==> src/rtl/usrt_tx_top.sv <==
// Synchronous serial (USRT) frame transmitter: start bit, LSB-first payload, parity and stop bit,
// paced by falling edges of an externally supplied bit clock sampled in the clk domain.
module usrt_tx_top #(
    parameter int                   DATA_BITS = 8,
    parameter logic [DATA_BITS-1:0] INIT_DATA = 8'h00
) (
    input  logic clk,
    input  logic rst,
    input  logic usrt_clk,
    input  logic start,
    input  logic sw6,
    output logic RTS,
    output logic TXD
);

    localparam int CNT_W = (DATA_BITS > 1) ? $clog2(DATA_BITS) : 1;
    localparam logic [CNT_W-1:0] LAST_BIT = CNT_W'(DATA_BITS - 1);

    typedef enum logic [2:0] {
        IDLE   = 3'd0,
        SETUP  = 3'd1,
        START  = 3'd2,
        DATA   = 3'd3,
        PARITY = 3'd4,
        STOP   = 3'd5
    } state_t;

    state_t               r_state;
    logic                 r_usrt_q;
    logic [DATA_BITS-1:0] r_payload;
    logic [DATA_BITS-1:0] r_shift;
    logic [CNT_W-1:0]     r_bit_cnt;
    logic                 r_parity;
    logic                 w_fe;

    function automatic logic parity_bit(input logic [DATA_BITS-1:0] data, input logic odd);
        return (^data) ^ odd;
    endfunction

    // Bit tick uses the live input so the FSM reacts on the same clk edge the fall is seen.
    assign w_fe = r_usrt_q & ~usrt_clk;

    // Edge-detect register and transmit FSM with registered TXD/RTS.
    always_ff @(posedge clk) begin
        r_usrt_q <= usrt_clk;
        if (rst) begin
            r_state   <= IDLE;
            TXD       <= 1'b1;
            RTS       <= 1'b0;
            r_payload <= INIT_DATA;
            r_shift   <= '0;
            r_bit_cnt <= '0;
            r_parity  <= 1'b0;
        end else if (w_fe) begin
            case (r_state)
                IDLE: begin
                    TXD <= 1'b1;
                    if (start) begin
                        r_shift  <= r_payload;
                        r_parity <= parity_bit(r_payload, sw6);
                        RTS      <= 1'b1;
                        r_state  <= SETUP;
                    end else begin
                        RTS     <= 1'b0;
                        r_state <= IDLE;
                    end
                end
                SETUP: begin
                    TXD     <= 1'b0;
                    r_state <= START;
                end
                START: begin
                    TXD       <= r_shift[0];
                    r_bit_cnt <= '0;
                    r_state   <= DATA;
                end
                DATA: begin
                    if (r_bit_cnt < LAST_BIT) begin
                        r_shift   <= r_shift >> 1;
                        TXD       <= r_shift[1];
                        r_bit_cnt <= r_bit_cnt + CNT_W'(1);
                    end else begin
                        TXD     <= r_parity;
                        r_state <= PARITY;
                    end
                end
                PARITY: begin
                    TXD     <= 1'b1;
                    r_state <= STOP;
                end
                STOP: begin
                    TXD       <= 1'b1;
                    RTS       <= 1'b0;
                    r_payload <= r_payload + {{(DATA_BITS-1){1'b0}}, 1'b1};
                    r_state   <= IDLE;
                end
                default: begin
                    TXD     <= 1'b1;
                    RTS     <= 1'b0;
                    r_state <= IDLE;
                end
            endcase
        end
    end

endmodule

==> config.mk <==
export PLATFORM = asap7
export DESIGN_NAME = usrt_tx_top
export DESIGN_NICKNAME = d
export VERILOG_FILES = /design/src/rtl/usrt_tx_top.sv
export SDC_FILE = /design/constraint.sdc
export NUM_CORES = 1
export LEC_CHECK = 0
export ABC_AREA = 1
export BUFFER_PORTS_ARGS = -buffer_cell BUFx2_ASAP7_75t_R
export CAP_MARGIN = 25
export CORE_MARGIN = 1
export CORE_UTILIZATION = 23
export CORNER = BC
export CTS_CLUSTER_DIAMETER = 25
export DETAILED_ROUTE_END_ITERATION = 10
export PLACE_DENSITY_LB_ADDON = 0.08
export SYNTH_ARGS = -nofsm -noshare
export SYNTH_HDL_FRONTEND = slang
export SYNTH_SLANG_ARGS = --single-unit
==> constraint.sdc <==
# times in ps, capacitances in fF
create_clock -name clk -period 210 [get_ports clk]
set_input_delay 31.5 -clock clk [delete_from_list [all_inputs] [get_ports clk]]
set_output_delay 31.5 -clock clk [all_outputs]
set_load 5 [all_outputs]
==> asap7_excerpts/config.mk <==
# Some lines of asap7/config.mk
# The design's config.mk overrides what is set with ?=.
export DONT_USE_CELLS          = *x1p*_ASAP7* *xp*_ASAP7*
export DONT_USE_CELLS          += SDF* ICG*
export MIN_ROUTING_LAYER       ?= M2
export MIN_CLK_ROUTING_LAYER   ?= M4
export MAX_ROUTING_LAYER       ?= M7
==> asap7_excerpts/tech.lef <==
# Some lines of asap7/lef/asap7_tech_1x_201209.lef
LAYER M2
  TYPE ROUTING ;
  DIRECTION HORIZONTAL ;
  WIDTH 0.018 ;
  PITCH 0.045 0.036 ;
END M2
LAYER M3
  TYPE ROUTING ;
  DIRECTION VERTICAL ;
  PITCH 0.036 ;
  WIDTH 0.018 ;
END M3
LAYER M4
  TYPE ROUTING ;
  DIRECTION HORIZONTAL ;
  PITCH 0.048 ;
  WIDTH 0.024 ;
END M4
LAYER M5
  TYPE ROUTING ;
  DIRECTION VERTICAL ;
  PITCH 0.048 ;
  WIDTH 0.024 ;
END M5
LAYER M6
  TYPE ROUTING ;
  DIRECTION HORIZONTAL ;
  PITCH 0.064 ;
  WIDTH 0.032 ;
END M6
LAYER M7
  TYPE ROUTING ;
  DIRECTION VERTICAL ;
  PITCH 0.064 ;
  WIDTH 0.032 ;
  TYPE ROUTING ;
  DIRECTION VERTICAL ;
END M7
# Some lines of asap7/lef/asap7sc7p5t_28_R_1x_220121a.lef
SITE asap7sc7p5t
  CLASS CORE ;
  SIZE 0.054 BY 0.270 ;
END asap7sc7p5t
==> asap7_excerpts/setRC.tcl <==
# Some lines of asap7/setRC.tcl
# Resistance in kohm and capacitance in fF, per um of wire. Final timing uses extracted values instead.
set_layer_rc -layer M2 -resistance 4.62311E-02 -capacitance 1.84542E-01
set_layer_rc -layer M3 -resistance 3.63251E-02 -capacitance 1.53955E-01
set_layer_rc -layer M4 -resistance 2.03083E-02 -capacitance 1.89434E-01
set_layer_rc -layer M5 -resistance 1.93005E-02 -capacitance 1.71593E-01
set_layer_rc -layer M6 -resistance 1.18619E-02 -capacitance 1.76146E-01
set_layer_rc -layer M7 -resistance 1.25311E-02 -capacitance 1.47030E-01
set_wire_rc -signal -resistance 3.23151E-02 -capacitance 1.73323E-01
set_wire_rc -clock -resistance 5.13971E-02 -capacitance 1.44549E-01
==> asap7_excerpts/cells.lib <==
/* Parts of the Liberty data used for synthesis and timing (excerpt, values as in the source).
   Cells: for some kinds of gate, the type with the most total area after synthesis (run 1). It also
   covers part of the worst setup path after synthesis (run 1). Some of that path's arcs have their
   delay table, in full. Where several tables fit an arc's edges, the slowest sets its delay; tables
   that set no delay on this path are left out. Further tables are examples, with their first few
   index points only. Units and nominal conditions, the same in each file, are given once.
   Everything else is left out. */
/* asap7/lib/NLDM/asap7sc7p5t_AO_RVT_FF_nldm_211120.lib.gz */
library (asap7sc7p5t_AO_RVT_FF_nldm_211120) {
  delay_model : table_lookup;
  capacitive_load_unit (1,ff);
  leakage_power_unit : "1pW";
  time_unit : "1ps";
  voltage_unit : "1V";
  nom_temperature : 0;
  nom_voltage : 0.77;
  operating_conditions (PVT_0P77V_0C) {
    process : 1;
    temperature : 0;
    voltage : 0.77;
  }
  lu_table_template (delay_template_7x7_x1) {
    variable_1 : input_net_transition;
    variable_2 : total_output_net_capacitance;
  }
  cell (AOI21x1_ASAP7_75t_R) {
    area : 0.11664;
    leakage_power () {
      value : 80.7926;
    }
    pin (Y) {
      direction : output;
      function : "(!A1 * !B) + (!A2 * !B)";
      max_capacitance : 23.04;
      timing () {
        related_pin : "B";
        timing_sense : negative_unate;
        timing_type : combinational;
        when : "(A1 * !A2)";
        cell_rise (delay_template_7x7_x1) {
          index_1 ("5, 10, 20, 40, 80, 160, 320");
          index_2 ("0.36, 0.72, 1.44, 2.88, 5.76, 11.52, 23.04");
          values ( \
            "6.58224, 7.57425, 9.47029, 13.229, 20.5693, 35.1955, 64.3612", \
            "8.05003, 9.04459, 10.9626, 14.6989, 22.0752, 36.696, 65.8836", \
            "10.1169, 11.4443, 13.8547, 17.8818, 25.2913, 39.8242, 68.9943", \
            "12.9424, 14.6526, 17.8209, 23.0963, 31.6689, 46.3363, 75.462", \
            "16.785, 19.029, 23.0274, 29.9133, 41.2563, 59.0409, 88.1461", \
            "22.3696, 25.2988, 30.3598, 39.3327, 54.1722, 77.5126, 113.554", \
            "30.5717, 34.2711, 40.972, 52.4448, 71.599, 102.22, 149.492" \
          );
        }
      }
    }
    pin (A1) {
      direction : input;
      capacitance : 1.23979;
    }
    pin (A2) {
      direction : input;
      capacitance : 1.08977;
    }
    pin (B) {
      direction : input;
      capacitance : 1.24162;
    }
  }
}
/* asap7/lib/NLDM/asap7sc7p5t_OA_RVT_FF_nldm_211120.lib.gz */
library (asap7sc7p5t_OA_RVT_FF_nldm_211120) {
  lu_table_template (delay_template_7x7_x1) {
    variable_1 : input_net_transition;
    variable_2 : total_output_net_capacitance;
  }
  cell (OA21x2_ASAP7_75t_R) {
    area : 0.10206;
    leakage_power () {
      value : 118.393;
    }
    pin (Y) {
      direction : output;
      function : "(A1 * B) + (A2 * B)";
      max_capacitance : 92.16;
    }
    pin (A1) {
      direction : input;
      capacitance : 0.618357;
    }
    pin (A2) {
      direction : input;
      capacitance : 0.64849;
    }
    pin (B) {
      direction : input;
      capacitance : 0.636321;
    }
  }
  cell (OAI21x1_ASAP7_75t_R) {
    area : 0.11664;
    pin (Y) {
      direction : output;
      function : "(!A1 * !A2) + (!B)";
      max_capacitance : 46.08;
      timing () {
        related_pin : "A2";
        timing_sense : negative_unate;
        timing_type : combinational;
        cell_fall (delay_template_7x7_x1) {
          index_1 ("5, 10, 20, 40, 80, 160, 320");
          index_2 ("0.72, 1.44, 2.88, 5.76, 11.52, 23.04, 46.08");
          values ( \
            "6.1407, 7.62529, 10.5357, 16.291, 27.7669, 50.6991, 96.5487", \
            "7.03989, 8.62288, 11.5487, 17.3292, 28.7951, 51.7664, 97.5718", \
            "8.36556, 10.1542, 13.3661, 19.3591, 30.8321, 53.7934, 99.5353", \
            "10.1684, 12.3779, 16.1787, 22.8269, 34.9538, 57.8568, 103.512", \
            "12.2802, 15.118, 19.957, 28.0669, 41.8763, 65.9036, 111.606", \
            "14.4928, 18.3007, 24.6923, 35.2034, 52.0272, 79.6169, 127.832", \
            "16.2646, 21.3055, 29.7408, 43.5864, 65.4117, 99.0525, 155.253" \
          );
        }
      }
    }
    pin (A1) {
      direction : input;
      capacitance : 1.23921;
    }
    pin (A2) {
      direction : input;
      capacitance : 1.07892;
    }
    pin (B) {
      direction : input;
      capacitance : 1.37889;
    }
  }
}
/* asap7/lib/NLDM/asap7sc7p5t_SIMPLE_RVT_FF_nldm_211120.lib.gz */
library (asap7sc7p5t_SIMPLE_RVT_FF_nldm_250407) {
  lu_table_template (delay_template_7x7) {
    variable_1 : input_net_transition;
    variable_2 : total_output_net_capacitance;
  }
  cell (NAND2x1_ASAP7_75t_R) {
    area : 0.08748;
    cell_leakage_power : 73.0228;
    leakage_power () {
      value : 73.0228;
    }
    pin (Y) {
      direction : output;
      function : "(!A) + (!B)";
      max_capacitance : 46.08;
    }
    pin (A) {
      direction : input;
      capacitance : 1.07898;
    }
    pin (B) {
      direction : input;
      capacitance : 1.08055;
    }
  }
  cell (NAND2x2_ASAP7_75t_R) {
    area : 0.1458;
    pin (Y) {
      direction : output;
      function : "(!A) + (!B)";
      max_capacitance : 92.16;
      timing () {
        related_pin : "B";
        timing_sense : negative_unate;
        timing_type : combinational;
        cell_rise (delay_template_7x7) {
          index_1 ("5, 10, 20, 40, 80, 160, 320");
          index_2 ("1.44, 2.88, 5.76, 11.52, 23.04, 46.08, 92.16");
          values ( \
            "6.34255, 8.44249, 12.4331, 20.1678, 35.4578, 65.9191, 126.773", \
            "7.92297, 10.0419, 14.0515, 21.8378, 37.182, 67.673, 128.519", \
            "10.1703, 12.9648, 17.418, 25.23, 40.6147, 71.1516, 132.055", \
            "13.4707, 17.103, 22.9483, 32.1045, 47.5638, 78.1597, 139.102", \
            "18.4065, 23.1983, 30.8732, 42.9056, 61.3501, 92.3147, 153.208", \
            "26.0384, 32.2279, 42.4121, 58.3301, 82.613, 119.963, 181.664", \
            "38.362, 46.5426, 59.8287, 80.7345, 113.105, 162.384, 237.035" \
          );
        }
      }
    }
    pin (A) {
      direction : input;
      capacitance : 2.09909;
    }
    pin (B) {
      direction : input;
      capacitance : 2.22176;
    }
  }
  cell (NOR2x1_ASAP7_75t_R) {
    area : 0.08748;
    cell_leakage_power : 45.8729;
    leakage_power () {
      value : 45.8729;
    }
    pin (Y) {
      direction : output;
      function : "(!A * !B)";
      max_capacitance : 46.08;
    }
    pin (A) {
      direction : input;
      capacitance : 1.08944;
    }
    pin (B) {
      direction : input;
      capacitance : 1.10419;
    }
  }
}
/* asap7/lib/NLDM/asap7sc7p5t_SEQ_RVT_FF_nldm_220123.lib */
library (asap7sc7p5t_SEQ_RVT_FF_nldm_220123) {
  power_lut_template (passive_power_template_7x1) {
    variable_1 : input_transition_time;
  }
  cell (DFFHQNx1_ASAP7_75t_R) {
    area : 0.2916;
    leakage_power () {
      value : 150.698;
    }
    pin (QN) {
      direction : output;
      function : "IQN";
      max_capacitance : 46.08;
    }
    pin (CLK) {
      direction : input;
      capacitance : 0.52201;
      internal_power () {
        when : "(!D * !QN)";
        fall_power (passive_power_template_7x1) {
          index_1 ("5, 10");
          values ( \
            "0.729938, 0.724046" \
          );
        }
      }
    }
    pin (D) {
      direction : input;
      capacitance : 0.62135;
    }
    ff (IQN,IQNN) {
      clocked_on : "CLK";
      next_state : "!D";
    }
  }
}
Word-level counts from Yosys, hierarchy flattened. Cells that the tools add are included.

Register bits: 26. Output and inout bits: 2.

Magnitude comparators: 1. Eq/ne operators: 8. Add/subtract/negate cells: 2. Bitwise logic cells: 4. Reduce and logical (&&, ||, !) cells: 11. Muxes and demuxes: 12.

Operator list (number): two-way mux 8 bit (2); case mux 8 bit (2 select lines) (1); case mux 3 bit (5 select lines) (1); adder 8 x 1 -> 8 bit (second input constant) (1); XOR reduction 8 bit (1); == test 3 x 2 -> 1 bit (second input constant) (2); == test 3 bit (second input constant) (2); two-way mux 3 bit (2); inequality test 2 bit (second input constant) (3); case mux 3 bit (2 select lines) (1); AND reduction 2 bit (3); AND reduction 3 bit (2); AND reduction 4 bit (1); nonzero test 2 bit (2); OR reduction 4 bit (1); adder 3 x 1 -> 3 bit (second input constant) (1); == test 3 x 1 -> 1 bit (second input constant) (1); zero test 3 bit (1); less-than comparator 3 bit (second input constant) (1); two-way mux 1 bit (3); case mux 1 bit (3 select lines) (1); inverter 1 bit (2); case mux 1 bit (2 select lines) (1); AND 1 bit (1); bitwise XOR 1 bit (1).

Logic depth before layout (Yosys ltp). Gate-level depths: netlist (run 1).

Word-level depth: 4. Gate-level depth with buffers: 8.

Worst setup path after synthesis (run 1). No wires, ideal clock.

Path type: reg2reg. Start: register r_state[0]. End: register r_shift[3]. Data required time: 194.8 ps. Path buffers: 1. Stages on the path, launching flop included: 9. Setup time: 15.2 ps. Slack: 32.2 ps. Data arrival time: 162.6 ps. Cells stage by stage: DFFHQNx1 -> NOR2x2 -> NAND2x2 -> OA21x2 -> INVx3 -> NOR2x2 -> BUFx12f -> OAI21x1 -> AOI21x1.

Word-level cells in the longest chain between the ends: 3.

RTL lines: start: declaration (line 28) `state_t r_state;`; start signal: assignment (line 47) `r_state <= IDLE;`; start signal: assignment (line 62) `r_state <= SETUP;`; start signal: assignment (line 65) `r_state <= IDLE;`; == test 3 x 2 -> 1 bit or zero test 3 bit (tied branches) (line 55) `case (r_state)`; inequality test 2 bit (no line) or nonzero test 2 bit (tied branches); AND reduction 4 bit (no line); end signal: assignment (line 59) `r_shift <= r_payload;`; end signal: assignment (line 79) `r_shift <= r_shift >> 1;`; end: declaration (line 31) `logic [DATA_BITS-1:0] r_shift;`.

Parallel ways exist; a longest one is shown, timed or not. A chain may end at the register's enable or synchronous reset.

Worst setup path in the final report (run 1).
Start: register r_state[0]. End: register r_shift[0].

The elaborated chain is that of the path after synthesis.

Cells and area after synthesis (run 1), for the excerpt's cell types.
Instances and area: DFFHQNx1 (number 26, area 7.582 um^2); OA21x2 (number 19, area 1.939 um^2); AOI21x1 (number 16, area 1.866 um^2); NAND2x1 (number 18, area 1.575 um^2); NOR2x1 (number 15, area 1.312 um^2); OAI21x1 (number 11, area 1.283 um^2); NAND2x2 (number 1, area 0.146 um^2); other types (21) (number 73, area 6.211 um^2); total (number 179, area 21.914 um^2).

Slew, load and delay along the worst setup path after synthesis (run 1). No wires, ideal clock.

Path type: reg2reg. Launch clock arrival: 0.0 ps.

Arcs: DFFHQNx1 (pins CLK->QN, edge in and out rise->rise, input transition 0.0 ps, output load 5.02 fF, cell delay 47.8 ps); NOR2x2 (pins A->Y, edge in and out rise->fall, input transition 37.9 ps, output load 4.06 fF, cell delay 18.4 ps); NAND2x2 (pins B->Y, edge in and out fall->rise, input transition 21.0 ps, output load 4.93 fF, cell delay 16.4 ps); OA21x2 (pins A2->Y, edge in and out rise->rise, input transition 20.7 ps, output load 3.04 fF, cell delay 22.2 ps); INVx3 (pins A->Y, edge in and out rise->fall, input transition 13.8 ps, output load 2.84 fF, cell delay 7.1 ps); NOR2x2 (pins B->Y, edge in and out fall->rise, input transition 8.2 ps, output load 7.09 fF, cell delay 14.6 ps); BUFx12f (pins A->Y, edge in and out rise->rise, input transition 24.6 ps, output load 11.65 fF, cell delay 18.5 ps); OAI21x1 (pins A2->Y, edge in and out rise->fall, input transition 10.9 ps, output load 1.24 fF, cell delay 8.3 ps); AOI21x1 (pins B->Y, edge in and out fall->rise, input transition 12.5 ps, output load 0.62 fF, cell delay 9.3 ps).

Data arrival time: 162.6 ps. Data required time: 194.8 ps. Slack: 32.2 ps.

==> results of run 1 <==
## synthesized netlist by cell type, drive strengths merged
master and n:
XOR2 6, AND3 3, NAND2 19, AOI21 16, AND2 4, AND4 2
NAND3 1, OR2 1, OR4 1, OA21 19, AO21 13, NOR2 18
DFFHQN 26, OA211 1, INV 32, XNOR2 1, OAI21 11, BUF 5
## state kept, by name, summed over array words and instances (netlist names)
name       flops
r_payload      8
r_shift        8
r_bit_cnt      3
r_state        3
RTS            1
TXD            1
r_parity       1
r_usrt_q       1
## power by group
group / internal, mW / leakage (nW) / switching [mW]
Combinational: 0.0179 / 10.2 / 0.0264
Sequential: 0.193 / 4.23 / 0.00441
Clock: 0.0227 / 0.179 / 0.0629
Total: 0.233 / 14.6 / 0.0937
## cell type report
| type | count | area, um2 | share of cell area [%] |
|---|---|---|---|
| tap | 70 | 2.04 | 8.39 |
| sequential | 26 | 7.58 | 31.2 |
| clock buffer | 3 | 0.219 | 0.899 |
| inverter | 32 | 1.47 | 6.05 |
| multi-input combinational | 116 | 12.2 | 50.1 |
| timing repair buffer | 10 | 0.758 | 3.12 |
| clock inverter | 1 | 0.0729 | 0.300 |
## cells by family (layout without fill, tap and decap cells)
logic type	after synthesis	count (layout)	share of synthesized area [%]
flops	26	26	34.6
simple gates	49	49	21.6
xor+xnor	7	7	5.12
compound gates	60	60	28.9
buf+inv	37	46	9.78
## worst reg2reg max path: cells and delay by family (launching register included)
| kind | cells | stage delay [ps] |
|---|---|---|
| DFF | 1 | 57 |
| buffers and inverters | 1 | 15 |
| AOI/OAI and AO/OA | 1 | 27 |
| and+or+nand+nor | 5 | 81 |
## worst paths after layout
kind                                    from      endpoint  slack, ps
worst max register to register    r_state[0]    r_shift[0]         23
worst min-delay path                     sw6      r_parity          6
worst min register to register  r_payload[4]  r_payload[4]         43
worst max-delay path              r_state[0]    r_shift[0]         23
## through the flow
step | instances | area [um2] | util, % | hold slack (ps) | setup WS, ps
2_1_floorplan | 179 | 21.9 | - | 22.3 | 32.2
3_3_place_gp | 252 | 23.9 | 26.0 | 34.4 | 25.8
3_5_place_dp | 252 | 23.9 | 26.0 | 34.5 | 23.1
4_1_cts | 257 | 24.3 | 26.4 | 0.779 | 21.7
5_1_grt | 258 | 24.3 | 26.5 | 4.15 | 14.3
6_report | 258 | 24.3 | 26.5 | 5.93 | 22.8
## per-layer routing
| layer | global-route usage [%] | share of wire, % | vias up | routed length [um] |
|---|---|---|---|---|
| M3 | 6.94 | 47 | 25 | 184 |
| M1 | - | - | 588 | - |
| M4 | 1.29 | 3.5 | 6 | 14 |
| M6 | 0 | 0 | 0 | 0 |
| M7 | 0 | 0 | - | 0 |
| M2 | 9.13 | 48 | 747 | 191 |
| M5 | 0.514 | 1.3 | 0 | 5 |
## timing repair
action	in CTS	in global routing
hold buffers	1	1
endpoints found under the hold margin	1	1
setup buffers	0	0
==> metrics.yaml, run 1 <==
yosysSeqAreaShare_pct: 34.6
synth.largest_area_cell: "DFFHQNx1"
p_leak_nw: 14.6
holdPathStages: 3
grt_max_degree: 16
criticalPathCategory: "register to register"
fillers: 411
worst_pin_slew_ps: 68.7
gp_congestion: 0.497
grt_pass1_wl_um: 642
cpLargestDelayFamily: "simple AND/OR/NAND/NOR gates"
drt-initial-drc-count: 14
tritoncts: "done"
cpMostUsedCell: "NOR2x2"
cts_buffers: 3
start_util_pct: 23.9
syn_inst: 179
ir_drop_mv: 3.56
slowest_delay_ps: 57
crit_buf_inv: 1
clk_latency_ps: 39
dr_total_vias: 1366
routed_via_density: 5.29
routedWlPerCell_um: 1.53
first_pass_iters: 3
slowest_stage: "DFFHQNx1"
netlist_area_um2: 21.9
hp-class: "input port to register"
grt_overflow_total: 0
final_nets: 194
drc_errors: 0
maxCapViolations: 0
cp_cell_sequence: "NOR2x2 > NAND2x2 > INVx2 > NOR2x2 > NOR2x2 > AO21x1 > NOR2x1"
power.density_nw_per_um2: 13400
status: "complete, no violations"
setup_violations: 0
clkTransAtPathRegs_ps: 35
syn_area_per_cell_um2: 0.122
worstPathArrival_ps: 218
cts_resized: 0
row_count: 35
relSlewSlack_pct: 78.5
io_buffer_count: 6
final_common_cell: "INVx1"
synthTopCellsByArea: "DFFHQNx1 35%, OA21x2 8.8%, AOI21x1 8.5%, NAND2x1 7.2%, NOR2x1 6.0%"
clock_path_buffers: 2
drt_wl_total_um: 395
ys_warn_count: 1
fin_worst_skew_ps: 3.97
clock-root-buffer: "BUFx2"
crit_fanout: 15
die_y_um: 11.8
synth_top_area_share_pct: 34.6
finalHoldViolCount: 0
htree_levels: 1
worstPathRequired_ps: 241
most-common-layout-cells: "29 x INVx1, 26 x DFFHQNx1, 19 x OA21x2"
fmax_ghz: 5.34
rsz0062_at_grt: "false"
hpwl_um: 312
start_kind: "register"
end_kind: "register"
fin_crit_ps: 187
antennaDiodeCount: 0
slew_violations: 0
grt_pass1_vias: 1311
grtUsageTotal_pct: 3.67
drive_above_1_share_pct: 29.3
r2r_cells: 7
io_pins: 7
core_um2: 91.9
clock_sinks: 26
synth_seq_cells: 26
dieArea_um2: 138
synth_nets: 184
power.total_mw: 0.327
path_depth: 7
area_growth_pct: 11.0
finalSetupTns_ps: 0
fin_crit_sh_pct: 89.1
ys_types: 28
die-width_um: 11.8
ant_nets: 0
No activity file was read; power rests on OpenSTA's default activity.
==> inputs of run 2 (changes only) <==
Settings changed: PLACE_DENSITY set to 0.48, PLACE_DENSITY_LB_ADDON 0.08 to not set, REMOVE_ABC_BUFFERS set to 1.
Clock period 210 ps to 240 ps, I/O delays scaled along.
==> metrics.yaml, run 2 (synthesized netlist as in run 1, its figures left out) <==
row_count: 35  # unchanged
placed_area_um2: 23.9  # unchanged
crit_fanout: 15  # unchanged
ir_drop_mv: 2.61  # -27%
worst_pin_slew_ps: 61.3  # -7.34 ps
grt_overflow_total: 0  # unchanged
area_growth_pct: 10.9
dr_total_vias: 1371  # +0.37%
setup_violations: 0  # unchanged
fin_crit_ps: 188  # +1.27 ps
final_nets: 193  # -0.52%
hpwl_um: 275  # -12%
cts_resized: 0  # unchanged
drt-initial-drc-count: 12  # -2
crit_buf_inv: 1  # unchanged
drive_above_1_share_pct: 28.9  # -0.38 points
die-width_um: 11.8  # unchanged
clock-root-buffer: "BUFx2"
gp_congestion: 0.511  # +2.7%
core_um2: 91.9  # unchanged
drt_wl_total_um: 353  # -11%
start_kind: "register"
antennaDiodeCount: 0  # unchanged
hp-class: "input port to register"
fin_crit_sh_pct: 78.5  # -11 points
cp_cell_sequence: "NOR2x2 > NAND2x2 > INVx2 > NOR2x2 > NOR2x2 > AO21x1 > NOR2x1"
rsz0062_at_grt: "false"
postCtsSetupRepairBufs: 0  # unchanged
grt_pass1_wl_um: 596  # -7.2%
slew_violations: 0  # unchanged
grt_max_degree: 16  # unchanged
cpMostUsedCell: "NOR2x2"
fin_worst_skew_ps: 3.42  # -0.548 ps
most-common-layout-cells: "29 x INVx1, 26 x DFFHQNx1, 19 x OA21x2"
io_pins: 7  # unchanged
p_leak_nw: 14.6  # about the same
criticalPathCategory: "register to register"
cpLargestDelayFamily: "simple AND/OR/NAND/NOR gates"
place_inst: 252  # unchanged
slowest_stage: "DFFHQNx1"
tritoncts: "done"
worstPathArrival_ps: 219  # about the same
hold_slack_ps: 7.90  # +1.96 ps
worstPathRequired_ps: 270  # +30 ps
instances_no_fill: 257  # -0.39%
reg_top3: "r_payload x8, r_shift x8"
slowest_delay_ps: 58  # about the same
htree_levels: 1  # unchanged
io_buffer_count: 6  # unchanged
drc_errors: 0  # unchanged
cts_buffers: 3  # unchanged
final_common_cell: "INVx1"
maxCapViolations: 0  # unchanged
power.density_nw_per_um2: 11900  # -11%
clk_latency_ps: 38  # about the same
status: "complete, no violations"
ant_nets: 0  # unchanged
routedWlPerCell_um: 1.37  # -10%
final_area_um2: 24.3  # -0.12%
routed_via_density: 5.33  # +0.76%
grt_pass1_vias: 1286  # -1.9%
clock_path_buffers: 2  # unchanged
clkTransAtPathRegs_ps: 32  # -3 ps
relSlewSlack_pct: 80.8  # +2.3 points
fmax_ghz: 5.31  # -0.68%
grtUsageTotal_pct: 3.33  # -0.34 points
start_util_pct: 23.9  # unchanged
clock_sinks: 26  # unchanged
finalSetupTns_ps: 0  # unchanged
dieArea_um2: 138  # unchanged
first_pass_iters: 2  # -1
finalHoldViolCount: 0  # unchanged
end_kind: "register"
die_y_um: 11.8  # unchanged
run 2: changes by cell type in the layout (fill, tap and decap cells not counted), sizes merged:
cell / delta
INV: -1
run 2: timing repair:
action / CTS / global route
endpoints found under the hold margin: 1 / 0
endpoints found under the setup margin: 0 / 0
hold buffers: 1 / 0
run 2: layout make-up:
class / count / area [um2]
Tap cell: 70 / 2.04
Inverter: 32 / 1.47
Multi-Input combinational cell: 116 / 12.2
Timing Repair Buffer: 9 / 0.685
Clock buffer: 4 / 0.335
Fill cell: 420 / 67.5
Sequential cell: 26 / 7.58
run 2: path summary, 6_finish.rpt:
kind | start | to | slack [ps] | cells past startpoint
setup reg to reg | r_state[1] | r_shift[0] | 52 | 7
hold reg to reg | r_payload[4] | r_payload[4] | 42 | 1
hold / removal | usrt_clk | r_usrt_q | 8 | 2
setup / recovery | r_state[1] | r_shift[0] | 52 | 7
run 2: metrics by stage:
step           util (%)  total power [mW]  setup slack (ps)
6_report           26.5             0.290              51.6
5_1_grt            26.5             0.297              45.1
4_1_cts            26.5             0.293              51.8
3_5_place_dp       26.0             0.217              52.1
3_3_place_gp       26.0             0.217              53.5
2_1_floorplan         -             0.210              43.6
run 2: layer usage:
layer / vias up / track usage, % / wire length (um)
M1: 586 / - / -
M2: 748 / 8.23 / 175
M3: 30 / 6.18 / 159
M4: 7 / 1.23 / 13
M5: 0 / 0.575 / 5
M6: 0 / 0 / 0
M7: - / 0 / 0
run 2: power breakdown:
part / switching [mW] / internal, mW / total [mW] / leakage [nW]
Clock: 0.0521 / 0.0272 / 0.0793 / 0.217
Combinational: 0.0229 / 0.0154 / 0.0383 / 10.1
Sequential: 0.00384 / 0.169 / 0.173 / 4.23
Total: 0.0788 / 0.211 / 0.290 / 14.6
==> inputs of run 3 (changes only) <==
Settings changed: ABC_AREA 1 to 0, PLACE_DENSITY 0.48 to 0.5.
Clock period 240 ps to 160 ps, I/O delays scaled along.
==> metrics.yaml, run 3 <==
drive_above_1_share_pct: 46.2  # +17 points
cpMostUsedCell: "OR5x1"
worst_pin_slew_ps: 45.4  # -16.0 ps
yosysMostFrequentCell: "DFFHQNx1"
tritoncts: "done"
start_kind: "register"
die_y_um: 11.4  # -3.3%
yosysSeqAreaShare_pct: 37.5  # +2.9 points
rsz0062_at_grt: "true"
worstPathArrival_ps: 223  # +4 ps
power.density_nw_per_um2: 16000  # +34%
p_leak_nw: 20.6  # +41%
first_pass_iters: 2  # unchanged
ys_types: 24  # -14%
slowest_stage: "DFFHQNx1"
synth.largest_area_cell: "DFFHQNx1"
hpwl_um: 267  # -3.2%
final_common_cell: "BUFx3"
drt_wl_total_um: 382  # +8.2%
die-width_um: 11.4  # -3.3%
maxCapViolations: 0  # unchanged
relSlewSlack_pct: 85.8  # +5.0 points
synthTopCellsByArea: "DFFHQNx1 38%, NAND2x1 8.7%, OAI21x1 5.2%, XNOR2x2 4.8%, OA211x2 4.6%"
cp_cell_sequence: "OR4x1 > OR5x1 > OR5x1 > XOR2x2 > AND2x4"
dr_total_vias: 1486  # +8.4%
criticalPathCategory: "register to register"
grt_pass1_vias: 1385  # +7.7%
grt_overflow_total: 0  # unchanged
syn_area_per_cell_um2: 0.130  # +6.4%
dieArea_um2: 129  # -6.5%
final_area_um2: 26.9  # +10%
netlist_area_um2: 20.2  # -7.9%
hold_slack_ps: 7.11  # -0.792 ps
finalHoldViolCount: 0  # unchanged
setup_violations: 15  # +15
clock_path_buffers: 2  # unchanged
routedWlPerCell_um: 1.43  # +4.2%
clk_latency_ps: 38  # about the same
drt-initial-drc-count: 29  # +17
worstPathRequired_ps: 192  # -79 ps
fin_worst_skew_ps: 3.86  # +0.441 ps
status: "complete, but fails checks"
violations: "negative setup slack"
clock_power_share_pct: 27.9  # +0.6 points
internal_power_mw: 0.320  # +52%
io_buffer_count: 6  # unchanged
most-common-layout-cells: "33 x BUFx3, 26 x DFFHQNx1, 16 x NAND2x1"
grt_max_degree: 15  # -1
hp-class: "input port to register"
pre_cts_ws_ps: -43.7  # -95.9 ps
ys_warn_count: 1  # unchanged
row_count: 34  # -2.9%
syn_inst: 155  # -13%
async_reset_ff_share_pct: 0  # unchanged
utilization_pct: 31.3  # +4.9 points
p_seq_share_pct: 59.5  # about the same
clock-root-buffer: "BUFx2"
synth_seq_cells: 26  # unchanged
fmax_ghz: 5.23  # -1.5%
synth_comb_area_leader: "simple AND/OR/NAND/NOR gates"
synthAdderAreaFrac_pct: 0  # unchanged
synth-xor-area-share_pct: 7.94  # +2.8 points
fillers: 395  # -6.0%
synth-simple-area-share_pct: 27.8  # +6.2 points
end_kind: "register"
htree_levels: 1  # unchanged
synthTopCellsByCount: "26 x DFFHQNx1, 20 x NAND2x1, 11 x INVx1"
comb_power_share_pct: 12.6  # -0.6 points
routed_via_density: 5.57  # +4.3%
core_um2: 85.8  # -6.6%
io_pins: 7  # unchanged
power.net_switching_mw: 0.109  # +38%
cts_buffers: 3  # unchanged
synth_top_flop_cell: "DFFHQNx1"
area_growth_pct: 33.0
crit_fanout: 5  # -10
place_inst: 247  # -2.0%
ant_nets: 0  # unchanged
placed_area_um2: 24.5  # +2.4%
fin_ws_ps: -31.3  # -82.9 ps
synth_top_area_share_pct: 37.5  # +2.9 points
grt_pass1_wl_um: 615  # +3.2%
instances_no_fill: 267  # +3.9%
clock_sinks: 26  # unchanged
reg_top3: "r_payload x8, r_shift x8"
antennaDiodeCount: 0  # unchanged
start_util_pct: 23.5  # -0.31 points
ir_drop_mv: 5.37  # +110%
synth_compound_area_share_pct: 21.1  # -7.9 points
slew_violations: 0  # unchanged
gp_congestion: 0.506  # -0.88%
clkTransAtPathRegs_ps: 35  # +3 ps
drc_errors: 0  # unchanged
grtUsageTotal_pct: 3.74  # +0.41 points
fin_crit_ps: 191  # +2.88 ps
switching_share_pct: 25.4  # -1.8 points
fin_crit_sh_pct: 120  # +41 points
final_nets: 205  # +6.2%
slowest_delay_ps: 43  # -15 ps
[run 3: per-layer routing]
metal,GRT usage [%],vias up,wire [um]
M3,7.50,34,184
M2,8.88,824,175
M7,0,-,0
M6,0,0,0
M5,0.364,0,2
M1,-,625,-
M4,1.34,3,19
[run 3: worst max-delay path: cells and delay by family (launching register included)]
family | cells | cell delay, ps
flip-flops | 1 | 43
AND/OR/NAND/NOR | 4 | 116
XOR/XNOR | 1 | 26
[run 3: per-stage QoR]
step           total power [mW]  setup TNS [ps]
2_1_floorplan             0.295            -495
3_3_place_gp              0.311            -216
3_5_place_dp              0.311            -198
4_1_cts                   0.430           -96.2
5_1_grt                   0.441            -209
6_report                  0.429            -126
[run 3: power by group through the flow]
| stage | registers, mW | logic, mW | clock network [mW] |
|---|---|---|---|
| after CTS | 0.255 | 0.0518 | 0.123 |
| after global routing | 0.256 | 0.0562 | 0.128 |
| after floorplan | 0.265 | 0.0297 | 0 |
| after global placement | 0.265 | 0.0467 | 0 |
| final | 0.255 | 0.0540 | 0.120 |
| after detailed placement | 0.265 | 0.0465 | 0 |
[run 3: logic make-up after synthesis]
group                     after synthesis
DFF                                    26
xor gates and xnor gates               10
buffers and inverters                  19
AOI/OAI and AO/OA                      39
and+or+nand+nor                        61
[run 3: cell type report]
type	count	area (um2)	area share, %
Timing Repair Buffer	48	4.53	16.9
Tap cell	68	1.98	7.38
Inverter	11	0.481	1.79
Multi-Input combinational cell	110	11.9	44.5
Sequential cell	26	7.58	28.2
Clock buffer	4	0.335	1.25
[run 3: path summary, 6_finish.rpt]
| check | to | slack [ps] | startpoint | depth (start not counted) |
|---|---|---|---|---|
| min reg2reg | r_shift[7] | 50 | r_shift[7] | 3 |
| max | r_payload[7] | -31 | r_state[0] | 5 |
| min | r_shift[7] | 7 | rst | 3 |
| max reg2reg | r_payload[7] | -31 | r_state[0] | 5 |
[run 3: what timing repair did]
action,CTS,global route
endpoints found under the hold margin,1,0
cloned,1,0
setup endpoints to repair,15,18
setup buffers,8,6
pin swaps,14,13
hold buffers,1,0
resized for setup,4,9
